`src/rtl/kabeta_pipe_pkg.sv`:
```
`default_nettype none
// ============================================================================
// Module  : kabeta_pipe_pkg
// Brief   : Shared types for the Kabeta elastic pipeline register.
// Revision: 1.0
// ============================================================================
package kabeta_pipe_pkg;

    localparam int OCC_W = 2;

    typedef enum logic [1:0] {
        EMPTY = 2'b00,
        BUSY  = 2'b01,
        FULL  = 2'b10
    } skid_state_t;

    function automatic logic [OCC_W-1:0] state_occ(input skid_state_t s);
        case (s)
            EMPTY:   state_occ = 2'd0;
            BUSY:    state_occ = 2'd1;
            FULL:    state_occ = 2'd2;
            default: state_occ = 2'd0;
        endcase
    endfunction

endpackage
`default_nettype wire

```
`src/rtl/pipe_skid_ctrl.sv`:
```
`default_nettype none
// ============================================================================
// Module  : pipe_skid_ctrl
// Brief   : Occupancy FSM of the skid register; emits data-path load strobes.
//           Flush input exists only when PIPE_SKID_FLUSH_EN is defined.
// Revision: 1.0
// ============================================================================
module pipe_skid_ctrl
    import kabeta_pipe_pkg::*;
(
    input  logic        Clock,
    input  logic        Reset,
    input  logic        InValid,
    input  logic        OutReady,
`ifdef PIPE_SKID_FLUSH_EN
    input  logic        Flush,
`endif
    output skid_state_t state,
    output logic        load_main,
    output logic        load_skid,
    output logic        main_from_skid
);

    skid_state_t state_q;
    skid_state_t state_d;
    logic        in_xfer;
    logic        out_xfer;

    assign state    = state_q;
    assign in_xfer  = InValid  && (state_q != FULL);
    assign out_xfer = OutReady && (state_q != EMPTY);

    always_comb begin
        state_d        = state_q;
        load_main      = 1'b0;
        load_skid      = 1'b0;
        main_from_skid = 1'b0;
        case (state_q)
            EMPTY: begin
                if (in_xfer) begin
                    load_main = 1'b1;
                    state_d   = BUSY;
                end
            end
            BUSY: begin
                if (in_xfer && out_xfer) begin
                    load_main = 1'b1;
                end else if (in_xfer) begin
                    load_skid = 1'b1;
                    state_d   = FULL;
                end else if (out_xfer) begin
                    state_d   = EMPTY;
                end
            end
            FULL: begin
                if (out_xfer) begin
                    main_from_skid = 1'b1;
                    state_d        = BUSY;
                end
            end
            default: state_d = EMPTY;
        endcase
`ifdef PIPE_SKID_FLUSH_EN
        // Flush overrides everything; a same-cycle input is silently dropped.
        if (Flush) begin
            state_d        = EMPTY;
            load_main      = 1'b0;
            load_skid      = 1'b0;
            main_from_skid = 1'b0;
        end
`endif
    end

    always_ff @(posedge Clock or posedge Reset) begin
        if (Reset) begin
            state_q <= EMPTY;
        end else begin
            state_q <= state_d;
        end
    end

endmodule
`default_nettype wire

```
`src/rtl/pipe_skid_reg.sv`:
```
`default_nettype none
// ============================================================================
// Module  : pipe_skid_reg
// Brief   : Elastic pipeline register with registered InReady and one-entry skid.
//           Optional Flush port enabled by PIPE_SKID_FLUSH_EN.
// Revision: 1.0
// ============================================================================
module pipe_skid_reg
    import kabeta_pipe_pkg::*;
#(
    parameter int                WID_DATA   = 32,
    parameter logic [WID_DATA-1:0] RESET_DATA = '0
) (
    input  logic                Clock,
    input  logic                Reset,
    input  logic                InValid,
    output logic                InReady,
    input  logic [WID_DATA-1:0] DataIn,
    output logic                OutValid,
    input  logic                OutReady,
    output logic [WID_DATA-1:0] DataOut,
`ifdef PIPE_SKID_FLUSH_EN
    input  logic                Flush,
`endif
    output logic [OCC_W-1:0]    Occupancy
);

    skid_state_t         state;
    logic                load_main;
    logic                load_skid;
    logic                main_from_skid;
    logic [WID_DATA-1:0] main_q;
    logic [WID_DATA-1:0] main_d;
    logic [WID_DATA-1:0] skid_q;
    logic [WID_DATA-1:0] skid_d;

    pipe_skid_ctrl u_ctrl (
        .Clock          (Clock),
        .Reset          (Reset),
        .InValid        (InValid),
        .OutReady       (OutReady),
`ifdef PIPE_SKID_FLUSH_EN
        .Flush          (Flush),
`endif
        .state          (state),
        .load_main      (load_main),
        .load_skid      (load_skid),
        .main_from_skid (main_from_skid)
    );

    always_comb begin
        main_d = main_q;
        skid_d = skid_q;
        if (main_from_skid) begin
            main_d = skid_q;
        end else if (load_main) begin
            main_d = DataIn;
        end
        if (load_skid) begin
            skid_d = DataIn;
        end
`ifdef PIPE_SKID_FLUSH_EN
        if (Flush) begin
            main_d = RESET_DATA;
            skid_d = RESET_DATA;
        end
`endif
    end

    always_ff @(posedge Clock or posedge Reset) begin
        if (Reset) begin
            main_q <= RESET_DATA;
            skid_q <= RESET_DATA;
        end else begin
            main_q <= main_d;
            skid_q <= skid_d;
        end
    end

    // Handshake outputs are pure decodes of the state flops, keeping InReady registered.
    assign InReady   = (state != FULL);
    assign OutValid  = (state != EMPTY);
    assign Occupancy = state_occ(state);
    assign DataOut   = main_q;

endmodule
`default_nettype wire

```
`config.mk`:
```
export PLATFORM = asap7
export DESIGN_NAME = pipe_skid_reg
export DESIGN_NICKNAME = d
export VERILOG_FILES = /design/src/rtl/kabeta_pipe_pkg.sv /design/src/rtl/pipe_skid_ctrl.sv /design/src/rtl/pipe_skid_reg.sv
export SDC_FILE = /design/constraint.sdc
export NUM_CORES = 1
export LEC_CHECK = 0
export ABC_CLOCK_PERIOD_IN_PS = 381
export BUFFER_PORTS_ARGS = -buffer_cell BUFx2_ASAP7_75t_R
export CAP_MARGIN = 20
export CORE_MARGIN = 1.2
export CORE_UTILIZATION = 45
export CORNER = TC
export CTS_CLUSTER_DIAMETER = 15
export DETAILED_ROUTE_END_ITERATION = 7
export PLACE_DENSITY = 0.68
export SLEW_MARGIN = 40
export SYNTH_ARGS = -nofsm -noshare
export SYNTH_HDL_FRONTEND = slang
export SYNTH_HIERARCHICAL = 1
export SYNTH_MINIMUM_KEEP_SIZE = 0
export SYNTH_SLANG_ARGS = --single-unit
```
`constraint.sdc`:
```
# times in ps, capacitances in fF
create_clock -name Clock -period 381 [get_ports Clock]
set_clock_uncertainty 5 [all_clocks]
set_input_delay 76.2 -clock Clock [delete_from_list [all_inputs] [get_ports Clock]]
set_output_delay 76.2 -clock Clock [all_outputs]
set_load 10 [all_outputs]
```
==> impl_metrics.env, run 1 <==
export IMPL_power_switching_mw=0.307
export IMPL_htree_levels=3
export IMPL_grt_use_m4_pct=2.54
export IMPL_core_area_sq_um=114
export IMPL_routed_via_density=5.82
export IMPL_arrival_ps=246
export IMPL_postSynthAreaPerCell_sq_um=0.141
export IMPL_hold_class="input port to async pin"
export IMPL_synth_seq_cells=66
export IMPL_post_layout_nonfiller_instances=588
export IMPL_cp_max_fo=6
export IMPL_synth_warnings=33
export IMPL_layout_nets=544
export IMPL_fin_hold_ws_ps=8.67
export IMPL_hpwl_um=650
export IMPL_crit_start="u_ctrl/state[0]"
export IMPL_reg2reg_to="DataOut[23]"
export IMPL_num_antenna_cells=0
export IMPL_cts_repair_resized=0
export IMPL_cts_tree="built"
export IMPL_synth_distinct_cells=21
export IMPL_wl_m3_um=441
export IMPL_status="finished clean"
export IMPL_slew_headroom_pct=55.2
export IMPL_wl_m2_um=380
export IMPL_critPathLaunchType="flip-flop"
export IMPL_cts_setup_buffers=0
export IMPL_dp_cells=575
export IMPL_grt_max_degree=40
export IMPL_clock_latency_ps=61
export IMPL_drv_cap=0
export IMPL_internal_power_mw=0.464
export IMPL_dp_slack_ps=69.3
export IMPL_grt_usage_pct=6.75
export IMPL_drive_gt1_share_pct=36.5
export IMPL_switching_share_pct=39.8
export IMPL_endpoint_kind="output pin"
export IMPL_syn_cell_area_sq_um=53.1
export IMPL_crit_top_cell="INVx1"
export IMPL_fin_area_sq_um=63.4
export IMPL_grt_pass1_wl_um=1570
export IMPL_drtPass1Iterations=3
export IMPL_fmax_mhz=3050
export IMPL_period_share_pct=86.0
export IMPL_p_seq_share_pct=40.9
export IMPL_cts_root_buf="BUFx4"
export IMPL_gp_congestion=0.536
export IMPL_die_width_um=13.3
export IMPL_cts_made_buffers=9
export IMPL_cp_cell_sequence="INVx1, INVx1, NAND2x1, INVx1, BUFx2"
export IMPL_grt_pass1_vias=3323
export IMPL_pwr_density_cell_nw_per_um2=12100
export IMPL_num_rows=39
export IMPL_cts_hold_buffers=0
export IMPL_first_iter_violations=61
export IMPL_wl_um=943
export IMPL_leakage_nw=41.5
export IMPL_cp_top_family="buffers and inverters"
export IMPL_timing_final_setup_violations=0
export IMPL_globalRouteOverflowTotal=0
export IMPL_rsz0062_at_grt="false"
export IMPL_hold_viol=0
export IMPL_start_util_pct=46.7
export IMPL_period_needed_ps=328
export IMPL_post_route_drc_count=0
export IMPL_path_buf_inv=4
export IMPL_wl_per_cell_um=1.60
export IMPL_finalWorstSetupSlack_ps=53.4
export IMPL_wl_m4_um=81
export IMPL_synth_seq_area_share_pct=47.1
export IMPL_die_area_sq_um=176
export IMPL_pwr_share_clk_pct=17.0
export IMPL_numClockSinks=66
export IMPL_tns_ps=0
export IMPL_cts_buffer_depth=2
export IMPL_vias=3420
export IMPL_worst_slew_pin_transition_ps=143
export IMPL_required_ps=300
export IMPL_slowest_delay_ps=83
export IMPL_grt_busiest_layer="M2"
export IMPL_r2r_worst_path_cells=4
export IMPL_combPwrFrac_pct=42.1
export IMPL_maxSlewViolCount=0
export IMPL_reg2reg_from="u_ctrl/state[0]"
export IMPL_fillers=646
export IMPL_grt_use_m2_pct=15.2
export IMPL_io_pin_count=72
export IMPL_numPortBuffers=71
export IMPL_m3_usage_pct=12.7
export IMPL_placed_area_sq_um=62.0
export IMPL_path_class="flip-flop to output pin"
export IMPL_ir_drop_uv=4520
export IMPL_slowest_stage="DFFASRHQNx1"
export IMPL_synth_cells=377
export IMPL_die_height_um=13.3
export IMPL_cts_clk_slew_worst_paths_ps=21
export IMPL_rrSetupSlack_ps=79
export IMPL_ant_nets=0
export IMPL_area_delta_synth_final_pct=19.3
==> worst reg2reg max path, stage by stage, from the launching register on <==
cell and delay (ps):
DFFASRHQNx1 81, OA211x2 63, INVx2 73, NAND2x1 40
AO31x2 25
==> layer usage <==
layer  vias to the layer above  share of wire (%)
M6                           0                  0
M7                           -                  0
M1                        1324                  -
M4                          43                8.6
M2                        1886                 40
M3                         167                 47
M5                           0                4.2
==> area by class of cell <==
type                       count  area (sq um)  share of cell area (%)
timing repair buffer          76          5.79                    9.13
sequential                    66          25.0                    39.4
tie                           66          2.89                    4.55
inverter                      92          4.11                    6.48
multi-input combinational    197          21.9                    34.6
clock buffer                  13          1.41                    2.23
tap                           78          2.27                    3.59
==> metrics by stage <==
stage,utilization [%],power (mW)
after global placement,54.5,0.643
after global routing,55.8,0.797
after CTS,55.8,0.776
final,55.8,0.771
after detailed placement,54.5,0.646
after floorplan,-,0.593
==> cells in the final DEF (no fill, tap or decap), drive strengths merged <==
cell and count:
TIEHI 66, DFFASRHQN 66, AND2 25, NAND2 91
OA211 8, AND3 3, NOR2 2, AO31 25
OA21 32, AOI21 8, OR3 2, OR2 1
INV 92, BUF 89
==> worst max-delay path by stage <==
stage	to	slack, ps	cells past startpoint
finish	Occupancy[1]	53	5
global route	Occupancy[1]	39	5
CTS	Occupancy[1]	52	5
detailed placement	DataOut[23]	69	5
global placement	DataOut[23]	75	5
floorplan	Occupancy[1]	69	4
==> cells in the mapped netlist <==
master	number	area [sq um]
NAND2x1	91	7.96
INVx1	88	3.85
DFFASRHQNx1	66	25.0
OA21x2	32	3.27
AND2x2	25	2.19
AO31x2	25	5.83
AOI21x1	8	0.933
OA211x2	8	0.933
BUFx2	6	0.437
BUFx3	5	0.437
BUFx4f	5	0.583
BUFx6f	3	0.437
INVx2	3	0.175
AND3x1	2	0.175
NOR2x1	2	0.175
OR3x1	2	0.175
TIEHIx1	2	0.0875
AND3x4	1	0.204
BUFx5	1	0.117
INVx3	1	0.0729
OR2x2	1	0.0875
==> logic make-up after synthesis <==
logic type | Yosys count | synth area share, %
other | 2 | 0.165
buffers and inverters | 112 | 11.5
AOI/OAI and AO/OA | 73 | 20.6
DFF | 66 | 47.1
and+or+nand+nor | 124 | 20.6
==> flip-flops by register name, summed over array words and instances (netlist names) <==
| name | cells |
|---|---|
| DataOut | 32 |
| skid_q | 32 |
| u_ctrl/state | 2 |
==> power groups by stage <==
stage / Sequential (mW) / Combinational [mW] / Clock, mW
4_1_cts: 0.315 / 0.327 / 0.134
6_report: 0.315 / 0.324 / 0.131
3_3_place_gp: 0.320 / 0.323 / 0
2_1_floorplan: 0.316 / 0.278 / 0
5_1_grt: 0.319 / 0.338 / 0.139
3_5_place_dp: 0.320 / 0.326 / 0
Power figures use the tool's default switching activity.
==> inputs of run 2 (changes only) <==
--- a/config.mk
+++ b/config.mk
@@ -9,11 +9,11 @@
 export BUFFER_PORTS_ARGS = -buffer_cell BUFx2_ASAP7_75t_R
 export CAP_MARGIN = 20
 export CORE_MARGIN = 1.2
-export CORE_UTILIZATION = 45
+export CORE_UTILIZATION = 61
 export CORNER = TC
 export CTS_CLUSTER_DIAMETER = 15
 export DETAILED_ROUTE_END_ITERATION = 7
-export PLACE_DENSITY = 0.68
+export PLACE_DENSITY = 0.89
 export SLEW_MARGIN = 40
 export SYNTH_ARGS = -nofsm -noshare
 export SYNTH_HDL_FRONTEND = slang
==> impl_metrics.env, run 2 (synthesis gave the netlist of run 1 again) <==
export IMPL_status="finished clean"
export IMPL_cts_root_buf="BUFx2"
export IMPL_timing_final_setup_violations=0
export IMPL_cp_top_family="flip-flops"
export IMPL_cts_buffer_depth=2
export IMPL_period_share_pct=87.9
export IMPL_leakage_nw=42.8
export IMPL_cts_clk_slew_worst_paths_ps=34
export IMPL_core_area_sq_um=85.3
export IMPL_die_area_sq_um=138
export IMPL_tns_ps=0
export IMPL_grt_max_degree=65
export IMPL_grt_pass1_vias=3465
export IMPL_drv_cap=0
export IMPL_wl_m2_um=318
export IMPL_pwr_density_cell_nw_per_um2=12300
export IMPL_arrival_ps=254
export IMPL_layout_common_cells="NAND2x1, INVx1, BUFx2"
export IMPL_dp_cells=565
export IMPL_die_width_um=11.7
export IMPL_ir_drop_uv=3160
export IMPL_required_ps=300
export IMPL_num_antenna_cells=0
export IMPL_cp_max_fo=6
export IMPL_wl_per_cell_um=1.56
export IMPL_crit_top_cell="INVx1"
export IMPL_post_layout_nonfiller_instances=584
export IMPL_num_rows=34
export IMPL_area_delta_synth_final_pct=20.4
export IMPL_power_mw=0.785
export IMPL_ant_nets=0
export IMPL_cts_made_buffers=9
export IMPL_maxSlewViolCount=0
export IMPL_hold_class="input port to flip-flop"
export IMPL_numClockSinks=66
export IMPL_dp_slack_ps=78.7
export IMPL_slowest_delay_ps=87
export IMPL_drive_gt1_share_pct=37.2
export IMPL_routed_via_density=5.85
export IMPL_post_route_drc_count=0
export IMPL_slowest_stage="DFFASRHQNx1"
export IMPL_endpoint_kind="output pin"
export IMPL_power_switching_mw=0.318
export IMPL_cts_setup_buffers=0
export IMPL_p_seq_share_pct=40.0
export IMPL_cp_cell_sequence="INVx1, INVx1, NAND2x1, INVx1, BUFx2"
export IMPL_pwr_share_clk_pct=18.4
export IMPL_worst_slew_pin_transition_ps=143
export IMPL_critPathLaunchType="flip-flop"
export IMPL_path_buf_inv=4
export IMPL_wl_m4_um=109
export IMPL_io_pin_count=72
export IMPL_wl_m3_um=447
export IMPL_gp_congestion=0.532
export IMPL_internal_power_mw=0.467
export IMPL_finalWorstSetupSlack_ps=45.9
export IMPL_start_util_pct=62.3
export IMPL_vias=3417
export IMPL_first_iter_violations=43
export IMPL_numPortBuffers=71
export IMPL_fmax_mhz=2980
export IMPL_final_common_cell="NAND2x1"
export IMPL_hold_viol=0
export IMPL_slew_headroom_pct=55.3
export IMPL_grt_usage_pct=8.62
export IMPL_hpwl_um=652
export IMPL_period_needed_ps=335
export IMPL_wl_um=913
export IMPL_clock_latency_ps=64
export IMPL_switching_share_pct=40.5
export IMPL_globalRouteOverflowTotal=0
export IMPL_drtPass1Iterations=2
export IMPL_rsz0062_at_grt="false"
export IMPL_grt_pass1_wl_um=1540
export IMPL_cts_tree="built"
export IMPL_layout_nets=547
export IMPL_htree_levels=3
export IMPL_path_class="flip-flop to output pin"
export IMPL_combPwrFrac_pct=41.7
export IMPL_die_height_um=11.7
run 2: final timing paths:
path	start	slack [ps]	depth (start not counted)	to
max in group asynchronous	Reset	234	6	DataOut[8]
min in group asynchronous	Reset	18	3	u_ctrl/state[1]
hold / removal	OutReady	16	2	u_ctrl/state[1]
hold reg to reg	skid_q[26]	49	1	DataOut[26]
setup reg to reg	u_ctrl/state[1]	74	5	DataOut[24]
setup / recovery	u_ctrl/state[0]	46	5	Occupancy[1]
run 2: worst reg2reg max path, stage by stage, from the launching register on:
cell and delay [ps]:
DFFASRHQNx1 78, INVx2 28, AND3x4 60, INVx3 44, OA211x2 57, AOI21x1 14
run 2: area by class of cell:
| class | instances | area, sq um |
|---|---|---|
| clock buffer | 14 | 1.49 |
| fill | 425 | 21.3 |
| timing repair buffer | 79 | 6.39 |
| sequential | 66 | 25.0 |
| clock inverter | 2 | 0.190 |
| inverter | 92 | 4.11 |
| tie | 66 | 2.89 |
| multi-input combinational | 197 | 21.9 |
| tap | 68 | 1.98 |
run 2: stage by stage:
stage,area [sq um],utilization (%),hold slack [ps]
6_report,64.0,75.1,16.0
5_1_grt,64.0,75.1,12.0
4_1_cts,63.3,74.3,1.60
3_5_place_dp,61.7,72.3,54.0
3_3_place_gp,61.7,72.3,52.8
2_1_floorplan,55.9,-,51.8
run 2: what timing repair did:
action | in CTS | in global routing
endpoints found under the setup margin | 0 | 0
hold endpoints to repair | 0 | 2
hold buffers | 0 | 1
resized for setup | 0 | 0
run 2: power groups by stage:
| stage | clock network, mW | registers, mW | logic (mW) |
|---|---|---|---|
| after floorplan | 0 | 0.316 | 0.278 |
| after global placement | 0 | 0.320 | 0.321 |
| after detailed placement | 0 | 0.320 | 0.325 |
| after CTS | 0.144 | 0.314 | 0.326 |
| after global routing | 0.152 | 0.317 | 0.341 |
| final | 0.144 | 0.314 | 0.327 |
run 2: routing by layer:
metal	track usage [%]	share of wire, %	up-vias
M1	-	-	1333
M2	18.6	35	1796
M3	17.5	49	243
M4	2.95	12	43
M5	3.23	4.1	2
M6	0	0	0
M7	0	0	-
